$ cat src/rtl/seg_mux_display_if.sv
// Signal bundle between the datapath result registers and the display driver.
// The master side supplies data/config; the slave side drives the pins.
interface seg_mux_display_if #(
  parameter int NUM_DIGITS = 8
);
  logic [4*NUM_DIGITS-1:0] data_in;
  logic [NUM_DIGITS-1:0]   dp_in;
  logic                    load;
  logic                    blank_lz;
  logic [3:0]              brightness;
  logic [6:0]              segment;
  logic                    dp_out;
  logic [NUM_DIGITS-1:0]   anode;
  logic                    frame_done;

  modport master (
    output data_in, dp_in, load, blank_lz, brightness,
    input  segment, dp_out, anode, frame_done
  );

  modport slave (
    input  data_in, dp_in, load, blank_lz, brightness,
    output segment, dp_out, anode, frame_done
  );
endinterface

$ cat src/rtl/seg_mux_display.sv
// Multiplexed hex seven-segment driver: double-buffered digits, PWM brightness,
// leading-zero suppression, a blank ghosting cycle per slot, selectable pin polarity.
module seg_mux_display #(
  parameter int NUM_DIGITS     = 8,
  parameter int DIV            = 50000,
  parameter int AN_ACTIVE_LOW  = 1,
  parameter int SEG_ACTIVE_LOW = 0
) (
  input  logic               clk,
  input  logic               rst_n,
  seg_mux_display_if.slave   bus
);

  localparam int CW  = $clog2(DIV);
  localparam int IW  = (NUM_DIGITS > 1) ? $clog2(NUM_DIGITS) : 1;
  localparam int SUB = DIV / 16;
  localparam int SW  = (SUB > 1) ? $clog2(SUB) : 1;
  localparam int DW  = 4 * NUM_DIGITS;

  localparam logic AN_INV  = (AN_ACTIVE_LOW != 0);
  localparam logic SEG_INV = (SEG_ACTIVE_LOW != 0);

  logic [CW-1:0]         cnt;
  logic [IW-1:0]         idx;
  logic [SW-1:0]         sub;
  logic [3:0]            phase;
  logic [3:0]            bri_q;
  logic [DW-1:0]         pend_data;
  logic [DW-1:0]         act_data;
  logic [NUM_DIGITS-1:0] pend_dp;
  logic [NUM_DIGITS-1:0] act_dp;

  logic                  tick;
  logic                  frame_end;
  logic                  lit;
  logic                  upper_nz;
  logic                  blank;
  logic [3:0]            nib;
  logic [6:0]            seg_n;
  logic                  dp_n;
  logic [NUM_DIGITS-1:0] an_n;

  assign tick      = (cnt == CW'(DIV - 1));
  assign frame_end = tick && (idx == IW'(NUM_DIGITS - 1));

  function automatic logic [6:0] glyph(input logic [3:0] v);
    logic [6:0] g;
    case (v)
      4'h0: g = 7'h3F;
      4'h1: g = 7'h06;
      4'h2: g = 7'h5B;
      4'h3: g = 7'h4F;
      4'h4: g = 7'h66;
      4'h5: g = 7'h6D;
      4'h6: g = 7'h7D;
      4'h7: g = 7'h07;
      4'h8: g = 7'h7F;
      4'h9: g = 7'h6F;
      4'hA: g = 7'h77;
      4'hB: g = 7'h7C;
      4'hC: g = 7'h39;
      4'hD: g = 7'h5E;
      4'hE: g = 7'h79;
      default: g = 7'h71;
    endcase
    return g;
  endfunction

  // Slot prescaler, digit index and PWM phase (phase == cnt / SUB within a slot)
  always_ff @(posedge clk) begin
    if (!rst_n) begin
      cnt   <= '0;
      idx   <= '0;
      sub   <= '0;
      phase <= '0;
      bri_q <= '0;
    end else begin
      if (tick) begin
        cnt   <= '0;
        sub   <= '0;
        phase <= '0;
        idx   <= (idx == IW'(NUM_DIGITS - 1)) ? '0 : idx + IW'(1);
      end else begin
        cnt <= cnt + CW'(1);
        if (sub == SW'(SUB - 1)) begin
          sub   <= '0;
          phase <= phase + 4'd1;
        end else begin
          sub <= sub + SW'(1);
        end
      end
      // The cnt==0 cycle is always dark, so sampling here covers the whole slot
      if (cnt == '0) bri_q <= bus.brightness;
    end
  end

  // Double buffer: active only changes on a frame boundary
  always_ff @(posedge clk) begin
    if (!rst_n) begin
      pend_data <= '0;
      pend_dp   <= '0;
      act_data  <= '0;
      act_dp    <= '0;
    end else begin
      if (frame_end) begin
        act_data <= pend_data;
        act_dp   <= pend_dp;
      end
      if (bus.load) begin
        pend_data <= bus.data_in;
        pend_dp   <= bus.dp_in;
      end
    end
  end

  always_comb begin
    upper_nz = 1'b0;
    for (int i = 0; i < NUM_DIGITS; i++) begin
      if (i >= int'(idx) && act_data[4*i +: 4] != 4'h0) upper_nz = 1'b1;
    end
    nib   = 4'(act_data >> {idx, 2'b00});
    lit   = (cnt != '0) && (phase <= bri_q);
    blank = bus.blank_lz && (idx != '0) && !upper_nz;
    seg_n = (lit && !blank) ? glyph(nib) : 7'h00;
    dp_n  = lit && act_dp[idx];
    an_n  = lit ? (NUM_DIGITS'(1) << idx) : '0;
  end

  always_ff @(posedge clk) begin
    if (!rst_n) begin
      bus.segment    <= {7{SEG_INV}};
      bus.dp_out     <= SEG_INV;
      bus.anode      <= {NUM_DIGITS{AN_INV}};
      bus.frame_done <= 1'b0;
    end else begin
      bus.segment    <= seg_n ^ {7{SEG_INV}};
      bus.dp_out     <= dp_n ^ SEG_INV;
      bus.anode      <= an_n ^ {NUM_DIGITS{AN_INV}};
      bus.frame_done <= frame_end;
    end
  end

endmodule

$ cat src/flat_wrapper.sv
// flat-port wrapper written by rule: the top's interface ports become plain ports
module seg_mux_display_flat 
#(
  parameter int NUM_DIGITS     = 8,
  parameter int DIV            = 50000,
  parameter int AN_ACTIVE_LOW  = 1,
  parameter int SEG_ACTIVE_LOW = 0
)
  (clk, rst_n, bus_data_in, bus_dp_in, bus_load, bus_blank_lz, bus_brightness, bus_segment, bus_dp_out, bus_anode, bus_frame_done);
  seg_mux_display_if #(.NUM_DIGITS(NUM_DIGITS)) bus_i ();
  input  logic clk;
  input  logic rst_n;
  input wire logic [$bits(bus_i.data_in)-1:0] bus_data_in;
  input wire logic [$bits(bus_i.dp_in)-1:0] bus_dp_in;
  input wire logic [$bits(bus_i.load)-1:0] bus_load;
  input wire logic [$bits(bus_i.blank_lz)-1:0] bus_blank_lz;
  input wire logic [$bits(bus_i.brightness)-1:0] bus_brightness;
  output wire logic [$bits(bus_i.segment)-1:0] bus_segment;
  output wire logic [$bits(bus_i.dp_out)-1:0] bus_dp_out;
  output wire logic [$bits(bus_i.anode)-1:0] bus_anode;
  output wire logic [$bits(bus_i.frame_done)-1:0] bus_frame_done;
  assign bus_i.data_in = bus_data_in;
  assign bus_i.dp_in = bus_dp_in;
  assign bus_i.load = bus_load;
  assign bus_i.blank_lz = bus_blank_lz;
  assign bus_i.brightness = bus_brightness;
  assign bus_segment = bus_i.segment;
  assign bus_dp_out = bus_i.dp_out;
  assign bus_anode = bus_i.anode;
  assign bus_frame_done = bus_i.frame_done;
  seg_mux_display #(.NUM_DIGITS(NUM_DIGITS), .DIV(DIV), .AN_ACTIVE_LOW(AN_ACTIVE_LOW), .SEG_ACTIVE_LOW(SEG_ACTIVE_LOW)) u_core (.clk(clk), .rst_n(rst_n), .bus(bus_i));
endmodule
$ cat config.mk
export PLATFORM = asap7
export DESIGN_NAME = seg_mux_display_flat
export DESIGN_NICKNAME = d
export VERILOG_FILES = /design/src/rtl/seg_mux_display_if.sv /design/src/rtl/seg_mux_display.sv /design/src/flat_wrapper.sv
export SDC_FILE = /design/constraint.sdc
export NUM_CORES = 1
export LEC_CHECK = 0
export BUFFER_PORTS_ARGS = -buffer_cell BUFx3_ASAP7_75t_R
export CAP_MARGIN = 20
export CORE_ASPECT_RATIO = 0.9
export CORE_MARGIN = 2
export CORE_UTILIZATION = 55
export CORNER = BC
export CTS_CLUSTER_SIZE = 12
export DETAILED_ROUTE_END_ITERATION = 8
export PLACE_DENSITY_LB_ADDON = 0.2
export REMOVE_ABC_BUFFERS = 1
export SLEW_MARGIN = 20
export SYNTH_ARGS = -nofsm -noshare
export SYNTH_HDL_FRONTEND = slang
export SYNTH_SLANG_ARGS = --single-unit
$ cat constraint.sdc
# times in ps, capacitances in fF
create_clock -name clk -period 309 [get_ports clk]
set_clock_uncertainty 5 [all_clocks]
set_input_delay 15.45 -clock clk [delete_from_list [all_inputs] [get_ports clk]]
set_output_delay 15.45 -clock clk [all_outputs]
set_load 0.5 [all_outputs]
==> impl_metrics.ini, run 1 <==
[clocking]
clock-sinks = 136
cts_resized = 0
clkLatencyLatePin_ps = 63
clkTransAtPathRegs_ps = 12
cts_tree = done
numCtsBuffers = 17
cts.path.max_buffers = 2
htree_levels = 4
cts-root-buf = BUFx4

[yosys]
netlist_area_um2 = 84.42
synth_fa_ha_area_share_pct = 0.3109
synthTopCellsByCount = DFFHQNx1, NAND2x1, OA211x2
yosys.area_share.xor_xnor_pct = 1.710
yosysTopAreaCell = DFFHQNx1
ys_seq_area_share_pct = 46.98
synth_top_area_share_pct = 46.98
synth-simple-area-share_pct = 22.71
ys_ff_latch = 136
yosysMostFrequentCell = DFFHQNx1
async_reset_ff_share_pct = 0
synth.area.top_cells = DFFHQNx1, NAND2x1, OA211x2
synth-main-ff-cell = DFFHQNx1
synth_compound_area_share_pct = 23.20
synth_comb_area_leader = compound AO/OA/AOI/OAI gates
yosysWarningCount = 1
synth.distinct_cells = 43
synthCells = 581
avgSynthCellArea_um2 = 0.1453

[setup_path]
critPathTopFamily = simple AND/OR/NAND/NOR gates
path_cells = OR3x1, OR2x2, OR3x1, OR3x1, BUFx6f, OAI22x1
critical-path-slowest-cell = DFFHQNx1
crit_top_cell = OR3x1
end_kind = flop
crit_arrival_ps = 310
cp_num_cells = 6
crit_type = reg2reg
worst-endpoint-required_ps = 351
ff2ff_path_depth = 6
worstPathMaxFanout = 41
worstSetupStartpointType = flop
cp_num_buf_inv = 1
cpPeakStageDelay_ps = 50

[route]
wl_m2_um = 641
route.detailed.vias_per_inst = 6.852
drc = 0
m3WireLength_um = 742
routedWlPerCell_um = 1.813
drt_first_pass_iters = 4
ant_nets = 0
first_iter_violations = 113
vias = 5927
route.m4.wl_um = 136
finalWirelength_mm = 1.568
dr.max_layer_used = M5

[floorplan]
std_cell_rows = 42
die_w_um = 17.06
start_util_pct = 57.44
fp.dieH_um = 15.75
die_area_um2 = 268.7
pin_count = 65
coreArea_um2 = 147.0

[pwr]
net-switching-power_uw = 350.0
pwr-share-comb_pct = 8.4
power_switching_share_pct = 20.69
p_clk_share_pct = 49.6
power_density_nw_per_um2 = 15870
p_int_mw = 1.342
sequentialPowerShare_pct = 41.9
finalPower_mw = 1.692
p_leak_nw = 69.47
vdd_drop_max_uv = 7596

[run_status]
status = finished clean

[final_layout]
multi_input_area_um2 = 40.46
n_fill_cell = 658
syn2layout_area_growth_pct = 26.32
drive_gt1_share_pct = 46.99
seq_area_um2 = 39.66
antenna_cells = 0
layout.nets = 816

[sta]
finalCriticalPeriod_ps = 267.9
slew_viol_final = 0
max_freq_ghz = 3.732
post-route-period-util_pct = 86.71
hold_viol = 0
layout_setup_ws_ps = 41.05
rsz0062_at_grt = no
max_slew_margin_pct = 55.77
holdWs_ps = 2.777
setup_violations = 0
worst_pin_slew_ps = 141.5

[place]
globalplace.congestion = 0.5328
port_buffers = 64
pre_cts_ws_ps = 64.54
dp_hpwl_mm = 1.031

[run]
max-cap-violations = 0

[global_routing]
track_usage_pct = 7.213
grt-ovfl-total = 0
grt_first_pass_wirelength_mm = 2.569
grt_max_degree = 57
first_global_vias = 5663

[min_path]
holdPathStages = 5
holdCritPathClass = in2reg
## cell usage in the layout (no fill, tap or decap), types with 3 or more instances in the layout
cell type	count
AND3x1	31
BUFx10	16
AOI211x1	3
OR2x2	18
BUFx6f	4
OA21x2	6
BUFx24	4
DFFHQNx1	136
XNOR2x2	5
NAND2x1	80
BUFx12	3
NOR2x1	7
INVx3	3
AOI21x1	9
OR5x1	4
AND4x1	9
AND2x2	22
OA211x2	59
INVx1	33
AND5x1	3
AO22x1	3
OR4x1	6
OAI22x1	41
BUFx3	66
XOR2x2	4
BUFx2	136
AOI22x1	3
AO21x1	13
OAI21x1	11
OR3x1	18
## tightest hold or removal path, stage by stage
cell	delay, ps
BUFx2	11
BUFx3	11
BUFx2	12
OA211x2	21
BUFx2	13
## power groups by stage
stage | sequential [mW] | combinational (mW) | clock [mW]
6_report | 0.709 | 0.143 | 0.840
3_3_place_gp | 0.729 | 0.0987 | 0
4_1_cts | 0.710 | 0.141 | 0.844
3_5_place_dp | 0.729 | 0.100 | 0
2_1_floorplan | 0.727 | 0.0715 | 0
5_1_grt | 0.710 | 0.149 | 0.867
## stage by stage
step	setup TNS, ps	cell area [µm²]	instances	util [%]
after CTS	0	106.6	865	72.56
after global routing	0	106.6	865	72.56
final	0	106.6	865	72.56
after floorplan	-570.2	81.66	546	-
after global placement	0	90.48	700	61.57
after detailed placement	0	90.48	700	61.57
## timing repair
item,in CTS,in global routing
setup buffers,0,0
hold buffers,133,0
hold endpoints to repair,51,0
## logic make-up after synthesis
family | Yosys count
buffers and inverters | 70
flip-flops | 136
AO/OA/AOI/OAI | 155
AND/OR/NAND/NOR | 209
adder cells (fa/ha/maj) | 2
XOR/XNOR | 9
## layout make-up
type	instances	share of cell area [%]
sequential	136	37.19
clock buffer	27	5.660
timing repair buffer	203	15.05
inverter	35	1.463
multi-input combinational	375	37.94
tap	84	2.297
clock inverter	5	0.3965
## worst paths after layout
path / start / endpoint / slack [ps]
hold reg to reg: u_core.pend_data[17]$_SDFFE_PN0P_ / u_core.act_data[17]$_SDFFE_PN0P_ / 28
hold / removal: bus_data_in[3] / u_core.pend_data[3]$_SDFFE_PN0P_ / 3
setup reg to reg: u_core.cnt[0]$_SDFF_PP0_ / u_core.act_dp[3]$_SDFFE_PN0P_ / 41
setup / recovery: u_core.cnt[0]$_SDFF_PP0_ / u_core.act_dp[3]$_SDFFE_PN0P_ / 41
## registers in the layout (all words and copies together) (netlist names), 7 cells and up
name                cells
u_core.act_data        32
u_core.pend_data       32
u_core.cnt             16
u_core.sub             12
u_core.act_dp           8
u_core.bus.anode        8
u_core.pend_dp          8
u_core.bus.segment      7
## layer usage
| metal | vias to the layer above | global-route usage [%] |
|---|---|---|
| M3 | 259 | 13.72 |
| M6 | 0 | 0 |
| M5 | 0 | 2.378 |
| M2 | 3174 | 16.10 |
| M4 | 46 | 3.073 |
| M1 | 2448 | - |
| M7 | - | 0 |
(Power assumes the default switching activity.)
==> run 2: changes to the inputs <==
--- a/config.mk
+++ b/config.mk
@@ -5,7 +5,7 @@
 export SDC_FILE = /design/constraint.sdc
 export NUM_CORES = 1
 export LEC_CHECK = 0
-export BUFFER_PORTS_ARGS = -buffer_cell BUFx3_ASAP7_75t_R
+export BUFFER_PORTS_ARGS = -buffer_cell BUFx2_ASAP7_75t_R
 export CAP_MARGIN = 20
 export CORE_ASPECT_RATIO = 0.9
 export CORE_MARGIN = 2
@@ -15,7 +15,6 @@
 export DETAILED_ROUTE_END_ITERATION = 8
 export PLACE_DENSITY_LB_ADDON = 0.2
 export REMOVE_ABC_BUFFERS = 1
-export SLEW_MARGIN = 20
 export SYNTH_ARGS = -nofsm -noshare
 export SYNTH_HDL_FRONTEND = slang
 export SYNTH_SLANG_ARGS = --single-unit
==> run 2 against run 1 <==
- the flow now finishes with violations (hold timing)
- sequential power hardly changed
- register-to-register slack lost 9.6 ps
- wire length rose by 1.4%
- final cell count decreased by 0.12%
- global-route usage rose by 0.15 points
- non-clock buffer count unchanged
- setup slack worse by 9.6 ps
- first-iteration DRC count increased by 47%
- power up 1.7%
- hold slack worse by 2.8 ps
- combinational power is 4% lower
- sequential cell count unchanged
==> impl_metrics.ini, run 2 (synthesized netlist as in run 1, its figures left out) <==
[clocking]
cts-root-buf = BUFx4
numCtsBuffers = 17
cts_resized = 0
cts_tree = done
clkLatencyLatePin_ps = 62
cts.path.max_buffers = 2
clkTransAtPathRegs_ps = 11
clock-sinks = 136
htree_levels = 4

[final_layout]
fin_area_um2 = 106.2
stdcell_count = 864
reg_top3 = u_core.act_data (32), u_core.pend_data (32), u_core.cnt (16)
antenna_cells = 0
layout.nets = 816
syn2layout_area_growth_pct = 25.80
final_cell_mix = BUFx2, DFFHQNx1, NAND2x1
drive_gt1_share_pct = 46.92
n_fill_cell = 686
final_common_cell = BUFx2

[global_routing]
first_global_vias = 5745
track_usage_pct = 7.359
grt-ovfl-total = 0
grt_max_degree = 56
grt_first_pass_wirelength_mm = 2.626

[setup_path]
cp_num_buf_inv = 1
path_cells = OR3x1, OR2x2, OR3x1, OR3x1, BUFx6f, OAI22x1
ff2ff_path_depth = 6
worstPathMaxFanout = 41
crit_arrival_ps = 319
cp_num_cells = 6
end_kind = flop
cpPeakStageDelay_ps = 51
critical-path-slowest-cell = DFFHQNx1
crit_type = reg2reg
worstSetupStartpointType = flop
worst-endpoint-required_ps = 350
critPathTopFamily = simple AND/OR/NAND/NOR gates
crit_top_cell = OR3x1

[floorplan]
die_w_um = 17.06
fp.dieH_um = 15.75
die_area_um2 = 268.7
pin_count = 65
coreArea_um2 = 147.0
std_cell_rows = 42
start_util_pct = 57.44

[run]
max-cap-violations = 0

[run_status]
violations = hold timing
status = finished with violations

[route]
finalWirelength_mm = 1.590
route.detailed.vias_per_inst = 6.973
routedWlPerCell_um = 1.840
vias = 6025
drt_first_pass_iters = 4
ant_nets = 0
drc = 0
first_iter_violations = 166

[sta]
worst_pin_slew_ps = 137.1
setup_violations = 0
post-route-period-util_pct = 89.82
hold_viol = 1
max_freq_ghz = 3.603
holdWs_ps = -0.02613
max_slew_margin_pct = 57.15
slew_viol_final = 0
rsz0062_at_grt = no
finalCriticalPeriod_ps = 277.5

[place]
dp.cells = 701
port_buffers = 64
globalplace.congestion = 0.5333
dp_hpwl_mm = 1.050
dpl_cell_area_um2 = 89.64

[min_path]
holdCritPathClass = in2reg
holdPathStages = 4

[pwr]
p_leak_nw = 68.15
power_density_nw_per_um2 = 16190
vdd_drop_max_uv = 6960
## run 2: per-stage QoR
stage / hold slack [ps] / total power, mW / setup TNS (ps) / worst slack [ps] / util, %
after floorplan: 9.912 / 0.7981 / -570.2 / -14.04 / -
after global placement: 30.21 / 0.8216 / 0 / 70.88 / 60.99
after detailed placement: 30.42 / 0.8234 / 0 / 67.08 / 60.99
after CTS: 0.05278 / 1.721 / 0 / 61.18 / 72.26
after global routing: 1.506 / 1.752 / 0 / 36.21 / 72.26
final: -0.02613 / 1.720 / 0 / 31.47 / 72.26
## run 2: worst reg2reg max path, stage delays in order, from the launching register on
cell	delay [ps]
DFFHQNx1	51
OR3x1	32
OR2x2	24
OR3x1	38
OR3x1	29
BUFx6f	18
OAI22x1	66
## run 2: cell type report
cell class / instances / area (µm²) / share of cell area (%)
Clock buffer: 28 / 6.444 / 6.068
Clock inverter: 3 / 0.4957 / 0.4668
Inverter: 35 / 1.560 / 1.469
Multi-Input combinational cell: 375 / 40.46 / 38.10
Sequential cell: 136 / 39.66 / 37.34
Tap cell: 84 / 2.449 / 2.306
Timing Repair Buffer: 203 / 15.13 / 14.25
## run 2: report_power, final
group          leakage (nW)  switching (mW)  internal, mW
combinational          39.8          0.0545        0.0822
clock                  6.48           0.276         0.597
sequential             21.8          0.0193         0.690
total                  68.2           0.350          1.37
## run 2: what timing repair did
item,4_1_cts,5_1_grt
endpoints found under the setup margin,0,0
setup buffers,0,0
endpoints found under the hold margin,44,0
hold buffers,132,0
## run 2: path summary, 6_finish.rpt
path / from / to / slack, ps
setup / recovery: u_core.cnt[0]$_SDFF_PP0_ / u_core.act_data[9]$_SDFFE_PN0P_ / 31
hold / removal: rst_n / u_core.bus.dp_out$_SDFF_PN0_ / -0.03
setup reg to reg: u_core.cnt[0]$_SDFF_PP0_ / u_core.act_data[9]$_SDFFE_PN0P_ / 31
hold reg to reg: u_core.pend_data[16]$_SDFFE_PN0P_ / u_core.act_data[16]$_SDFFE_PN0P_ / 29
## run 2: layer usage
layer	wire length, µm	vias up	global-route usage, %
M6	0	0	0
M4	133	41	3.102
M3	764	253	14.35
M5	44	0	2.030
M2	647	3284	16.39
M7	0	-	0
M1	-	2447	-
==> run 3: changes to the inputs <==
--- a/config.mk
+++ b/config.mk
@@ -5,6 +5,7 @@
 export SDC_FILE = /design/constraint.sdc
 export NUM_CORES = 1
 export LEC_CHECK = 0
+export ABC_AREA = 1
 export BUFFER_PORTS_ARGS = -buffer_cell BUFx2_ASAP7_75t_R
 export CAP_MARGIN = 20
 export CORE_ASPECT_RATIO = 0.9
==> run 3 against run 2 <==
- the flow now finishes without violations
- global-route usage increased by 0.35 points
- final area increased by 19%
- clock-buffer cell count increased by 2
- area after synthesis increased by 22%
- sequential share of layout area decreased by 5.9 points
- hold slack improved by 5.6 ps
- wire length increased by 21%
- combinational power increased by 21%
- critical path depth unchanged
- first-iteration DRC count decreased by 29%
- setup slack improved by 7.3 ps
- core utilization decreased by 3.1 points
==> impl_metrics.ini, run 3 <==
[setup_path]
ff2ff_setup_slack_ps = 39
worst-endpoint-required_ps = 356
worstPathMaxFanout = 41
end_kind = flop
crit_arrival_ps = 318
r2r_start = u_core.idx[0]$_SDFFE_PN0P_
r2r_end = u_core.bus.anode[7]$_SDFF_PN1_
worstSetupStartpointType = flop
crit_type = reg2reg
ff2ff_path_depth = 6

[yosys]
avgSynthCellArea_um2 = 0.1240
yosysWarningCount = 1
netlist_area_um2 = 103.1
synthTopCellsByCount = INVx1, DFFHQNx1, OA21x2
yosysTopAreaCell = DFFHQNx1
synthCells = 831
ys_seq_area_share_pct = 38.48
ys_ff_latch = 136
synth_top_area_share_pct = 38.48
synth.distinct_cells = 33
synth.area.top_cells = DFFHQNx1, OA21x2, OAI21x1
yosysMostFrequentCell = INVx1
synth-main-ff-cell = DFFHQNx1
async_reset_ff_share_pct = 0

[pwr]
net-switching-power_uw = 346.6
p_int_mw = 1.308
power_density_nw_per_um2 = 13130
pwr-share-comb_pct = 10.0
sequentialPowerShare_pct = 42.1
p_clk_share_pct = 47.8
p_leak_nw = 80.41
vdd_drop_max_uv = 7114
finalPower_mw = 1.655
power_switching_share_pct = 20.94

[clocking]
cts_resized = 0
htree_levels = 4
numCtsBuffers = 17
clkLatencyLatePin_ps = 62
clkTransAtPathRegs_ps = 12
cts.path.max_buffers = 2
holdBufCountCts = 173
clock-sinks = 136
cts-root-buf = BUFx4
cts_tree = done
cts_setup_buffers = 0

[floorplan]
pin_count = 65
fp.dieH_um = 16.99
die_area_um2 = 313.0
start_util_pct = 56.54
die_w_um = 18.43
coreArea_um2 = 182.3
std_cell_rows = 47

[final_layout]
syn2layout_area_growth_pct = 22.32
layout.nets = 1103
antenna_cells = 0
drive_gt1_share_pct = 41.20
final_cell_mix = BUFx2, INVx1, DFFHQNx1
reg_top3 = u_core.act_data (32), u_core.pend_data (32), u_core.cnt (16)
fin_area_um2 = 126.1
final_common_cell = BUFx2
fin_util_pct = 69.16

[run_status]
status = finished clean

[place]
dp_hpwl_mm = 1.285
port_buffers = 64
globalplace.congestion = 0.5648
dpl_cell_area_um2 = 107.5

[sta]
worst_pin_slew_ps = 171.2
hold_viol = 0
rsz0062_at_grt = no
setup_violations = 0
finalCriticalPeriod_ps = 270.2
slew_viol_final = 0
max_freq_ghz = 3.701
max_slew_margin_pct = 46.52
post-route-period-util_pct = 87.45

[global_routing]
use_m3_pct = 15.57
use_m4_pct = 2.339
grt-busiest-layer = M2
grt_first_pass_wirelength_mm = 3.262
m2_usage_pct = 17.48
grt_max_degree = 47
first_global_vias = 7173
grt-ovfl-total = 0
track_usage_pct = 7.705

[route]
route.detailed.vias_per_inst = 6.392
ant_nets = 0
drc = 0
routedWlPerCell_um = 1.652
drt_first_pass_iters = 4
first_iter_violations = 118
finalWirelength_mm = 1.920
vias = 7428

[min_path]
hold_start = bus_brightness[0]
holdCritPathClass = in2reg
min_to = u_core.bri_q[0]$_SDFFE_PN0P_
holdPathStages = 5

[run]
max-cap-violations = 0
run 3: changes by cell type after synthesis, moves of 47 or more:
cell     before  now
AOI21x1       9   72
INVx1        34  139
NOR2x1        7   54
OA211x2      59    3
OA21x2        6   95
OAI21x1      11   75
run 3: cell families after synthesis:
family	count (synthesis)	share of synthesized area, %
xor gates and xnor gates	8	1.245
DFF	136	38.48
and+or+nand+nor	216	20.14
AOI/OAI and AO/OA	280	29.52
buffers and inverters	191	10.61
run 3: how the worst max path moves through the flow:
| stage | slack, ps | startpoint | to | cells past startpoint |
|---|---|---|---|---|
| 6_report | 39 | u_core.idx[0]$_SDFFE_PN0P_ | u_core.bus.anode[7]$_SDFF_PN1_ | 6 |
| 3_5_place_dp | 57 | u_core.idx[0]$_SDFFE_PN0P_ | u_core.bus.anode[7]$_SDFF_PN1_ | 6 |
| 5_1_grt | 39 | u_core.idx[0]$_SDFFE_PN0P_ | u_core.bus.anode[7]$_SDFF_PN1_ | 6 |
| 2_1_floorplan | -201 | u_core.idx[0]$_SDFFE_PN0P_ | u_core.bus.frame_done$_SDFF_PN0_ | 5 |
| 3_3_place_gp | 61 | u_core.idx[0]$_SDFFE_PN0P_ | u_core.bus.anode[7]$_SDFF_PN1_ | 6 |
| 4_1_cts | 61 | u_core.idx[0]$_SDFFE_PN0P_ | u_core.bus.anode[7]$_SDFF_PN1_ | 6 |
run 3: metrics by stage:
stage	instances	worst slack, ps	setup TNS, ps	hold slack [ps]
after floorplan	787	-201.1	-8718	9.201
after global placement	957	61.04	0	27.18
after detailed placement	957	57.00	0	27.27
after CTS	1162	61.19	0	3.543
after global routing	1162	38.83	0	4.578
final	1162	38.78	0	5.573
run 3: critical path, cell delays in order (launching register included):
cell and delay, ps:
DFFHQNx1 44, BUFx6f 31, NOR2x2 24, AND2x2 24, INVx2 9, BUFx3 47, OR2x2 35
run 3: layout make-up:
class	instances	area [µm²]
multi-input cells	504	52.59
inverters	147	6.576
repair buffers	249	18.50
clock inverters	2	0.1458
well taps	94	2.741
clock buffers	30	5.861
flip-flops and latches	136	39.66
fillers	897	56.21
run 3: layer usage:
| metal | share of wire (%) | vias up | wire (µm) |
|---|---|---|---|
| M7 | 0 | - | 0 |
| M6 | 0 | 0 | 0 |
| M5 | 3.0 | 2 | 57 |
| M4 | 7.0 | 47 | 134 |
| M3 | 49 | 323 | 934 |
| M2 | 41 | 3935 | 792 |
| M1 | - | 3121 | - |
run 3: power groups by stage:
stage	clock (mW)	combinational [mW]	sequential [mW]
finish	0.791	0.166	0.697
global route	0.816	0.175	0.698
CTS	0.795	0.165	0.697
detailed placement	0	0.114	0.716
global placement	0	0.112	0.716
floorplan	0	0.0805	0.715
